[config.mk]
export PLATFORM = ihp-sg13g2
export DESIGN_NAME = keep_one_in_n_unzip_flat
export DESIGN_NICKNAME = d
export VERILOG_FILES = /design/src/rtl/keep_one_in_n_unzip_if.sv /design/src/rtl/keep_one_in_n_unzip.sv /design/src/flat_wrapper.sv
export SDC_FILE = /design/constraint.sdc
export NUM_CORES = 1
export LEC_CHECK = 0
export BUFFER_PORTS_ARGS = -buffer_cell sg13g2_buf_2
export CORE_MARGIN = 22
export CORE_UTILIZATION = 54
export CTS_CLUSTER_DIAMETER = 150
export DETAILED_ROUTE_END_ITERATION = 12
export PLACE_DENSITY = 0.95
export SLEW_MARGIN = 15
export SYNTH_ARGS = -nofsm -noshare
export SYNTH_HDL_FRONTEND = slang
export SYNTH_SLANG_ARGS = --single-unit
[constraint.sdc]
create_clock -name clk -period 2.3 [get_ports clk]
set_input_delay 0.23 -clock clk [delete_from_list [all_inputs] [get_ports clk]]
set_output_delay 0.23 -clock clk [all_outputs]
set_load 0.1 [all_outputs]
[src/rtl/keep_one_in_n_unzip_if.sv]
// AXI-Stream style bundle used on both sides of keep_one_in_n_unzip.
//   tdata  : payload word
//   tlast  : last beat of the packet
//   tvalid : source has a beat
//   tready : sink accepts the beat
// master drives data/last/valid and reads ready; slave is the mirror.
interface keep_one_in_n_unzip_if #(
  parameter int WIDTH = 32
);
  logic [WIDTH-1:0] tdata;
  logic             tlast;
  logic             tvalid;
  logic             tready;

  modport master (output tdata, output tlast, output tvalid, input tready);
  modport slave  (input tdata, input tlast, input tvalid, output tready);
endinterface

[src/rtl/keep_one_in_n_unzip.sv]
// keep_one_in_n_unzip
// Receive-side 1:4 symbol unpacker for the QPSK chain. Each accepted 32-bit
// word holds four 8-bit symbols (symbol 0 in the top byte); each symbol is a
// signed 4-bit I nibble over a signed 4-bit Q nibble. One output sample is
// produced per symbol: sign-extended, shifted up by SCALE_SHIFT, packed as
// {I16, Q16}.
// Ports:
//   clk     : block clock
//   reset_n : asynchronous active-low reset
//   i_bus   : packed input stream (slave)  -- tdata/tlast/tvalid in, tready out
//   o_bus   : unpacked sample stream (master) -- tdata/tlast/tvalid out, tready in
module keep_one_in_n_unzip #(
  parameter int WIDTH       = 32,
  parameter int SYM_WIDTH   = 8,
  parameter int SCALE_SHIFT = 12
) (
  input  logic                  clk,
  input  logic                  reset_n,
  keep_one_in_n_unzip_if.slave  i_bus,
  keep_one_in_n_unzip_if.master o_bus
);

  localparam int SYMS = WIDTH / SYM_WIDTH;
  localparam int HALF = SYM_WIDTH / 2;

  typedef enum logic {EMPTY, DRAIN} state_t;

  state_t               state, state_nxt;
  logic [WIDTH-1:0]     hold;
  logic                 held_last;
  logic [1:0]           idx;
  logic                 ready;
  logic                 in_hs;
  logic                 out_hs;
  logic                 last_sym;
  logic [SYM_WIDTH-1:0] syms [SYMS];
  logic [SYM_WIDTH-1:0] sym;
  logic signed [15:0]   i_ext;
  logic signed [15:0]   q_ext;

  assign last_sym = (idx == 2'd3);
  assign out_hs   = (state == DRAIN) & o_bus.tready;
  assign in_hs    = i_bus.tvalid & ready;

  // State register
  always_ff @(posedge clk or negedge reset_n) begin
    if (!reset_n) state <= EMPTY;
    else          state <= state_nxt;
  end

  // Next-state logic
  always_comb begin
    state_nxt = state;
    case (state)
      EMPTY: if (in_hs) state_nxt = DRAIN;
      DRAIN: if (out_hs && last_sym && !in_hs) state_nxt = EMPTY;
      default: state_nxt = EMPTY;
    endcase
  end

  // Output / handshake logic. Ready is also offered while the last symbol
  // leaves, so a new word can load on the same edge (no bubble). Gating with
  // reset_n keeps tready low for the whole reset assertion.
  always_comb begin
    ready        = 1'b0;
    o_bus.tvalid = 1'b0;
    case (state)
      EMPTY: ready = reset_n;
      DRAIN: begin
        o_bus.tvalid = 1'b1;
        ready        = reset_n & last_sym & o_bus.tready;
      end
      default: ready = 1'b0;
    endcase
    i_bus.tready = ready;
  end

  // Hold register and sub-index. A load always wins over an advance: it can
  // only coincide with the output handshake of the last symbol.
  always_ff @(posedge clk or negedge reset_n) begin
    if (!reset_n) begin
      hold      <= '0;
      held_last <= 1'b0;
      idx       <= '0;
    end else if (in_hs) begin
      hold      <= i_bus.tdata;
      held_last <= i_bus.tlast;
      idx       <= '0;
    end else if (out_hs) begin
      idx       <= idx + 2'd1;
    end
  end

  // Symbol select and rescale
  always_comb begin
    for (int unsigned k = 0; k < SYMS; k++)
      syms[k] = hold[WIDTH-1-SYM_WIDTH*k -: SYM_WIDTH];
    sym          = syms[idx];
    i_ext        = 16'(signed'(sym[SYM_WIDTH-1:HALF]));
    q_ext        = 16'(signed'(sym[HALF-1:0]));
    o_bus.tdata  = {i_ext <<< SCALE_SHIFT, q_ext <<< SCALE_SHIFT};
    o_bus.tlast  = held_last & last_sym;
  end

endmodule

[src/flat_wrapper.sv]
// flat-port wrapper written by rule: the top's interface ports become plain ports
module keep_one_in_n_unzip_flat 
#(
  parameter int WIDTH       = 32,
  parameter int SYM_WIDTH   = 8,
  parameter int SCALE_SHIFT = 12
)
  (clk, reset_n, i_bus_tdata, i_bus_tlast, i_bus_tvalid, i_bus_tready, o_bus_tdata, o_bus_tlast, o_bus_tvalid, o_bus_tready);
  keep_one_in_n_unzip_if #(.WIDTH(WIDTH)) i_bus_i ();
  keep_one_in_n_unzip_if #(.WIDTH(WIDTH)) o_bus_i ();
  input  logic clk;
  input  logic reset_n;
  input wire logic [$bits(i_bus_i.tdata)-1:0] i_bus_tdata;
  input wire logic [$bits(i_bus_i.tlast)-1:0] i_bus_tlast;
  input wire logic [$bits(i_bus_i.tvalid)-1:0] i_bus_tvalid;
  output wire logic [$bits(i_bus_i.tready)-1:0] i_bus_tready;
  output wire logic [$bits(o_bus_i.tdata)-1:0] o_bus_tdata;
  output wire logic [$bits(o_bus_i.tlast)-1:0] o_bus_tlast;
  output wire logic [$bits(o_bus_i.tvalid)-1:0] o_bus_tvalid;
  input wire logic [$bits(o_bus_i.tready)-1:0] o_bus_tready;
  assign i_bus_i.tdata = i_bus_tdata;
  assign i_bus_i.tlast = i_bus_tlast;
  assign i_bus_i.tvalid = i_bus_tvalid;
  assign i_bus_tready = i_bus_i.tready;
  assign o_bus_tdata = o_bus_i.tdata;
  assign o_bus_tlast = o_bus_i.tlast;
  assign o_bus_tvalid = o_bus_i.tvalid;
  assign o_bus_i.tready = o_bus_tready;
  keep_one_in_n_unzip #(.WIDTH(WIDTH), .SYM_WIDTH(SYM_WIDTH), .SCALE_SHIFT(SCALE_SHIFT)) u_core (.clk(clk), .reset_n(reset_n), .i_bus(i_bus_i), .o_bus(o_bus_i));
endmodule
* Yosys cells after proc, flatten, opt, wreduce, memory -nomap -nowiden
Index checks and enable logic that the tools add are counted.
** Operators by class
- Bitwise gates (word level) :: 7
- Mux-type cells :: 10
- Add/subtract/negate cells :: 1
- Equal/unequal tests :: 1
- Reductions and logical operators :: 4
- Order comparisons :: 1
** Operator list (number)
- $bmux 8 s2 :: 1
- $mux 8 :: 2
- $and 1x1->1 :: 5
- $mux 2 :: 2
- $pmux 1 s2 :: 2
- $ge 3x3->1 const B :: 1
- $mux 1 :: 3
- $not 2->3 :: 1
- $add 2x1->2 const B :: 1
- $eq 2x2->1 const B :: 1
- $logic_and 1x1->1 :: 2
- $reduce_bool 2->1 :: 1
- $logic_not 1->1 :: 1
- $not 1->1 :: 1
** Word-level totals
- Logic and storage cells :: 28
- Output and inout bits :: 35
- Register bits :: 36
- Input port bits :: 37

* Depth between registers and ports, before layout
Gate-level depths: netlist of the first run.
- Depth after elaboration :: 9
- Mapped depth :: 5
- Mapped depth without buffers :: 3

* Least setup slack after synthesis of the first run
Ideal clock, no wire load.
- Path kind :: reg2out
- From :: register u_core.state
- To :: output port i_bus_tready
- Data arrival time :: 919 ps
- Buffers on the path :: 0
- Data required time :: 2070 ps
- Stages on the path, launching flop included :: 3
- Path slack :: 1151 ps
- Cells stage by stage :: dfrbpq_1 nand2_1 and2_1
** Between the ends
- Longest elaborated chain between the ends :: 2
** RTL lines
- start: declaration :: RTL line keep_one_in_n_unzip.sv:28 : state_t state, state_nxt;
- start signal: assignment :: RTL line keep_one_in_n_unzip.sv:48 : else state <= state_nxt;
- $not 1->1 :: RTL line keep_one_in_n_unzip.sv:67 : case (state)
- $pmux 1 s2 (*) :: RTL line keep_one_in_n_unzip.sv:67
- end: declaration :: RTL line flat_wrapper.sv:16 : output wire logic [$bits(i_bus_i.tready)-1:0] i_bus_tready;
Mark *: on every way between the ends. The rest lies on a longest branch, timed or not.

* Final worst setup path of the first run
- From :: register u_core.idx[0]
- To :: output port o_bus_tdata[15]
** Between the ends
- Longest elaborated chain between the ends :: 4
** RTL lines
- start: declaration :: RTL line keep_one_in_n_unzip.sv:31 : logic [1:0] idx;
- start signal: assignment :: RTL line keep_one_in_n_unzip.sv:90 : idx <= idx + 2'd1;
- $not 2->3 (implied by the code) :: RTL line keep_one_in_n_unzip.sv:98 : sym = syms[idx];
- $bmux 8 s2 :: RTL line keep_one_in_n_unzip.sv:98
- $mux 8 (implied by the code) (2 in a row) :: RTL line keep_one_in_n_unzip.sv:98
- end: declaration :: RTL line flat_wrapper.sv:17 : output wire logic [$bits(o_bus_i.tdata)-1:0] o_bus_tdata;
Every way passes these cells. The select of a mux whose other input is x is not followed.

==> reports/metrics.cfg, run 1 <==
[status]
status=finished, final reports clean

[synth]
yosysTopAreaCell=dfrbpq_1
synthCells=121
syn-cell-area_um2=3150
syn_area_per_cell_um2=26.1
synth_comb_area_leader=multiplexers
ys_seq_area_share_pct=55.9
yosysTopAreaCellShare_pct=55.9
synthDistinctLibCells=14
synth_xor_area_share_pct=0.921
synthMuxAreaShare_pct=28.7
synth_compound_area_share_pct=0.403
synth-simple-area-share_pct=2.76
synth.ff_latch_count=36
ys_warn_count=1
netlist_top_cells_area=dfrbpq_1 (56%), mux2_1 (19%), mux4_1 (9.7%)

[routing]
wl_per_cell_um=31.0
ant_nets=0
dr.pass1.iters=4
routed_wl_um=5770
viasPerCell=5.35
drc=0
via_count=996
drt_iter0_drc=61

[clock_network]
cts_hold_buffers=0
cts_max_path_buffers=2
cts_buffers=9
post-cts-setup-buffers=0
cts_resized=0
path_clk_slew_ns=0.04
tritoncts=built
htree_levels=3
clock-sinks=36
clk_latency_ns=0.22
root_buffer=buf_4

[die]
boundaryPins=72
die_h_um=120
core_area_um2=5770
dieArea_um2=14500
rows=20
die_w_um=120
initial_core_util_pct=54.7
well_tap_count=0

[timing]
worst_slack_ns=0.720
hold_violations=0
layout_min_cycle_time_ns=1.58
maxSlewHeadroom_pct=88.9
finClkSkew_ns=0.00594
min_period_over_period_pct=68.7
drv_slew=0
setup_violations=0
rsz0062_at_grt=false
max_freq_mhz=633
worst_pin_slew_ns=0.279
drv_fanout=0
tns_ns=0

[power_and_ir_drop]
power.leakage_nw=159
power.density_nw_per_um2=805
vdd_drop_max_mv=6.93

[critical_path]
reg2reg_to=u_core.hold[8]$_DFFE_PN0P_
end_kind=output pin
crit_type=reg2out
start_kind=flop
required_ns=2.07
reg2reg_slack_ns=0.89
critPathMaxFanout=7
rr_startpoint=u_core.idx[0]$_DFFE_PN0P_
cp.arrival_ns=1.35
ff2ff_path_depth=5

[grt]
grt_overflow=0
globalRouteTotalUtil_pct=5.78
grt_pass1_wl_um=8570
antenna_found_initial=0
grt_max_degree=9
grt_pass1_vias=1165

[cells_and_area]
fin_util_pct=63.0
nNetsFinal=221
area_growth_syn_to_layout_pct=15.3
n_antenna_cell=0
layout.cells.non_filler=186
drive_gt1_share_pct=30.1

[job]
max_cap_violations=0

[place]
portBuffers=47
gp_congestion=0.548
placed_cells=173
post-place-ws_ns=0.952
hpwl_um=4770

[min_path]
hp-start=i_bus_tdata[6]
hold_path_class=in2reg
hold_depth=2
hold_path_end=u_core.hold[6]$_DFFE_PN0P_

cells in the mapped netlist, drive strengths merged:
| cell | n |
|---|---|
| dfrbpq | 36 |
| mux2 | 33 |
| buf | 30 |
| mux4 | 8 |
| nand2 | 4 |
| and2 | 3 |
| nand3 | 2 |
| xnor2 | 2 |
| a21o | 1 |
| and3 | 1 |
| tielo | 1 |
power by group:
part / internal (mW) / switching, mW
clock: 0.148 / 0.136
combinational: 0.443 / 0.795
sequential: 1.27 / 0.133
worst max-delay path by stage:
stage,endpoint,startpoint,cells past startpoint,slack (ns)
final,o_bus_tdata[15],u_core.idx[0]$_DFFE_PN0P_,3,0.72
after global routing,o_bus_tdata[15],u_core.idx[0]$_DFFE_PN0P_,3,0.66
after CTS,o_bus_tdata[15],u_core.idx[0]$_DFFE_PN0P_,3,0.72
after detailed placement,u_core.hold[8]$_DFFE_PN0P_,u_core.idx[0]$_DFFE_PN0P_,5,0.95
after global placement,o_bus_tdata[29],u_core.idx[0]$_DFFE_PN0P_,3,0.98
after floorplan,i_bus_tready,u_core.state$_DFF_PN0_,2,1.15
cell usage in the layout, fill, tap and decap left out:
| cell | Yosys | routed |
|---|---|---|
| and2_1 | 3 | 3 |
| a21o_1 | 1 | 1 |
| and3_1 | 1 | 1 |
| buf_1 | 25 | 12 |
| mux2_1 | 33 | 33 |
| nand3_1 | 2 | 2 |
| xnor2_1 | 2 | 2 |
| buf_2 | 1 | 47 |
| inv_1 | 0 | 4 |
| tielo | 1 | 24 |
| dfrbpq_1 | 36 | 36 |
| nand2_1 | 4 | 4 |
| mux4_1 | 8 | 8 |
| buf_4 | 0 | 9 |
metal layers:
layer	routed length, um	vias to the layer above	GRT usage, %
Metal3	2280	8	7.99
Metal2	3450	442	16.3
Metal5	0	-	0
Metal4	44	0	0
Metal1	-	546	-
cells by family after synthesis:
kind of cell	Yosys count
other	1
multiplexers	41
AND/OR/NAND/NOR	10
XOR/XNOR	2
buffers and inverters	30
AO/OA/AOI/OAI	1
flip-flops	36
registers in the layout, indices dropped and copies added (netlist names):
register,cells
u_core.state,1
u_core.hold,32
u_core.held_last,1
u_core.idx,2
layout make-up:
cell class | instances | area (um2)
Clock inverter | 4 | 21.8
Fill cell | 272 | 2130
Multi-Input combinational cell | 54 | 1030
Tie cell | 24 | 174
Clock buffer | 9 | 131
Sequential cell | 36 | 1760
Timing Repair Buffer | 59 | 513
critical path, cell delays in order, from the launching register on:
cell and delay, ns:
dfrbpq_1 0.33, buf_1 0.31, mux4_1 0.30, buf_2 0.20
stage by stage:
step / hold WS (ns) / area [um2] / total power, mW
global placement: 0.309 / 3480 / 2.62
CTS: 0.192 / 3640 / 2.94
finish: 0.199 / 3640 / 2.93
floorplan: 0.298 / 3320 / 2.45
detailed placement: 0.311 / 3480 / 2.66
global route: 0.175 / 3640 / 3.03
Power figures use the tool's default switching activity.
==> run 2, diff against run 1 <==
--- a/config.mk
+++ b/config.mk
@@ -7,10 +7,10 @@
 export LEC_CHECK = 0
 export BUFFER_PORTS_ARGS = -buffer_cell sg13g2_buf_2
 export CORE_MARGIN = 22
-export CORE_UTILIZATION = 54
+export CORE_UTILIZATION = 50
 export CTS_CLUSTER_DIAMETER = 150
 export DETAILED_ROUTE_END_ITERATION = 12
-export PLACE_DENSITY = 0.95
+export PLACE_DENSITY = 0.89
 export SLEW_MARGIN = 15
 export SYNTH_ARGS = -nofsm -noshare
 export SYNTH_HDL_FRONTEND = slang
==> constraint.sdc (replaced) <==
create_clock -name clk -period 1.6 [get_ports clk]
set_input_delay 0.16 -clock clk [delete_from_list [all_inputs] [get_ports clk]]
set_output_delay 0.16 -clock clk [all_outputs]
set_load 0.1 [all_outputs]
==> run 2 against run 1 <==
- global-route usage fell by 0.24 points
- largest cell class unchanged
- critical path type unchanged
- core utilization fell by 2.0 points
- highest routed layer unchanged
- clock skew fell by 0.0025 ns
- first-iteration DRC count fell by 28%
==> reports/metrics.cfg, run 2 (synthesized netlist as in run 1, its figures left out) <==
[status]
status=finished, final reports clean

[min_path]
hp-start=i_bus_tdata[0]
hold_path_class=in2reg

[cells_and_area]
layout.cells.non_filler=188  ; +1.1%
n_antenna_cell=0  ; unchanged
drive_gt1_share_pct=29.8  ; -0.32 points
largest_registers=u_core.hold (32), u_core.idx (2)
largest_register_ff_count=32  ; unchanged
largest_register=u_core.hold
final_cell_mix=buf_2 (47), dfrbpq_1 (36), mux2_1 (33)
nNetsFinal=223  ; +0.90%
fillers=296  ; +8.8%
area_growth_syn_to_layout_pct=15.8
finalInstanceArea_um2=3650  ; +0.40%
final_common_cell=buf_2

[timing]
hold_ws_ns=0.126  ; -0.0728 ns
rsz0062_at_grt=false
min_period_over_period_pct=83.8
drv_slew=0  ; unchanged
drv_fanout=0  ; unchanged
worst_pin_slew_ns=0.268  ; -0.0109 ns
finClkSkew_ns=0.00347  ; -0.00247 ns
layout_min_cycle_time_ns=1.34
max_freq_mhz=746
setup_violations=0  ; unchanged
tns_ns=0  ; unchanged
hold_violations=0  ; unchanged
maxSlewHeadroom_pct=89.3  ; +0.44 points

[die]
rows=20  ; unchanged
boundaryPins=72  ; unchanged
die_w_um=123  ; +2.5%
core_area_um2=5990  ; +3.8%
well_tap_count=0  ; unchanged
initial_core_util_pct=52.7  ; -2.0 points
dieArea_um2=15200  ; +5.0%
die_h_um=123  ; +2.5%

[routing]
viasPerCell=5.40  ; +0.82%
via_count=1015  ; +1.9%
routed_wl_um=5830  ; +1.1%
wl_per_cell_um=31.0  ; about the same
dr.pass1.iters=3  ; -1
drc=0  ; unchanged
drt_iter0_drc=44  ; -28%
ant_nets=0  ; unchanged

[clock_network]
htree_levels=3  ; unchanged
cts_hold_buffers=0  ; unchanged
path_clk_slew_ns=0.04  ; about the same
cts_resized=0  ; unchanged
cts_max_path_buffers=2  ; unchanged
post-cts-setup-buffers=0  ; unchanged
clock-sinks=36  ; unchanged
cts_buffers=9  ; unchanged
clk_latency_ns=0.22  ; about the same
tritoncts=built
root_buffer=buf_4

[critical_path]
critPathLaunch=u_core.idx[0]$_DFFE_PN0P_
reg2reg_to=u_core.hold[16]$_DFFE_PN0P_
rr_startpoint=u_core.idx[1]$_DFFE_PN0P_
setup.worst_path.end=o_bus_tdata[31]
start_kind=flop
critPathMaxFanout=6  ; -1
reg2reg_slack_ns=0.40  ; -0.49 ns
required_ns=1.44  ; -0.63 ns
ff2ff_path_depth=5  ; unchanged
cp.arrival_ns=1.18  ; -0.17 ns
crit_type=reg2out
end_kind=output pin

[grt]
grt_overflow=0  ; unchanged
globalRouteTotalUtil_pct=5.55  ; -0.24 points
grt_pass1_wl_um=8780  ; +2.4%
grt_pass1_vias=1173  ; +0.69%
grt_max_degree=9  ; unchanged
antenna_found_initial=0  ; unchanged

[job]
max_cap_violations=0  ; unchanged

[place]
placed_cells=175  ; +1.2%
hpwl_um=4860  ; +2.0%
post_dp_cell_area_um2=3500  ; +0.42%
gp_congestion=0.563  ; +2.8%
portBuffers=47  ; unchanged

[power_and_ir_drop]
power.leakage_nw=170  ; +7.1%
power.density_nw_per_um2=1150  ; +43%
vdd_drop_max_mv=12.7  ; +84%
power.total_mw=4.21  ; +44%

## run 2: area by class of cell
cell class	instances	area, um2	share of cell area [%]
flip-flops and latches	36	1760	48.3
repair buffers	61	528	14.5
clock buffers	9	131	3.58
clock inverters	4	21.8	0.596
multi-input cells	54	1030	28.3
tie cells	24	174	4.77
## run 2: critical path: stages (launching register included)
cell and delay, ns:
dfrbpq_1 0.20, buf_1 0.25, mux4_1 0.30, buf_2 0.20
## run 2: worst min-delay path by stage
stage,cells past startpoint,endpoint,slack [ns]
final,2,u_core.hold[0]$_DFFE_PN0P_,0.13
after CTS,2,u_core.hold[0]$_DFFE_PN0P_,0.12
after detailed placement,1,u_core.hold[0]$_DFFE_PN0P_,0.31
after floorplan,0,u_core.held_last$_DFFE_PN0P_,0.26
after global placement,1,u_core.hold[22]$_DFFE_PN0P_,0.31
after global routing,2,u_core.hold[3]$_DFFE_PN0P_,0.10
## run 2: where the power goes
part	internal, mW	switching (mW)	total, mW
clock	0.213	0.204	0.417
combinational	0.641	1.15	1.79
sequential	1.83	0.172	2.00
## run 2: routing by layer
metal   wire length (um)  global-route usage (%)  share of wire [%]  up-vias
Metal1                 -                       -                  -      551
Metal2              3250                    14.6                 56      458
Metal3              2570                    8.41                 44        6
Metal4                21                       0               0.36        0
Metal5                 0                       0                  0        -
## run 2: metrics by stage
stage / setup slack [ns] / utilization (%)
final: 0.259 / 61.0
after global routing: 0.186 / 61.0
after CTS: 0.233 / 61.0
after detailed placement: 0.405 / 58.4
after global placement: 0.478 / 58.4
after floorplan: 0.457 / -
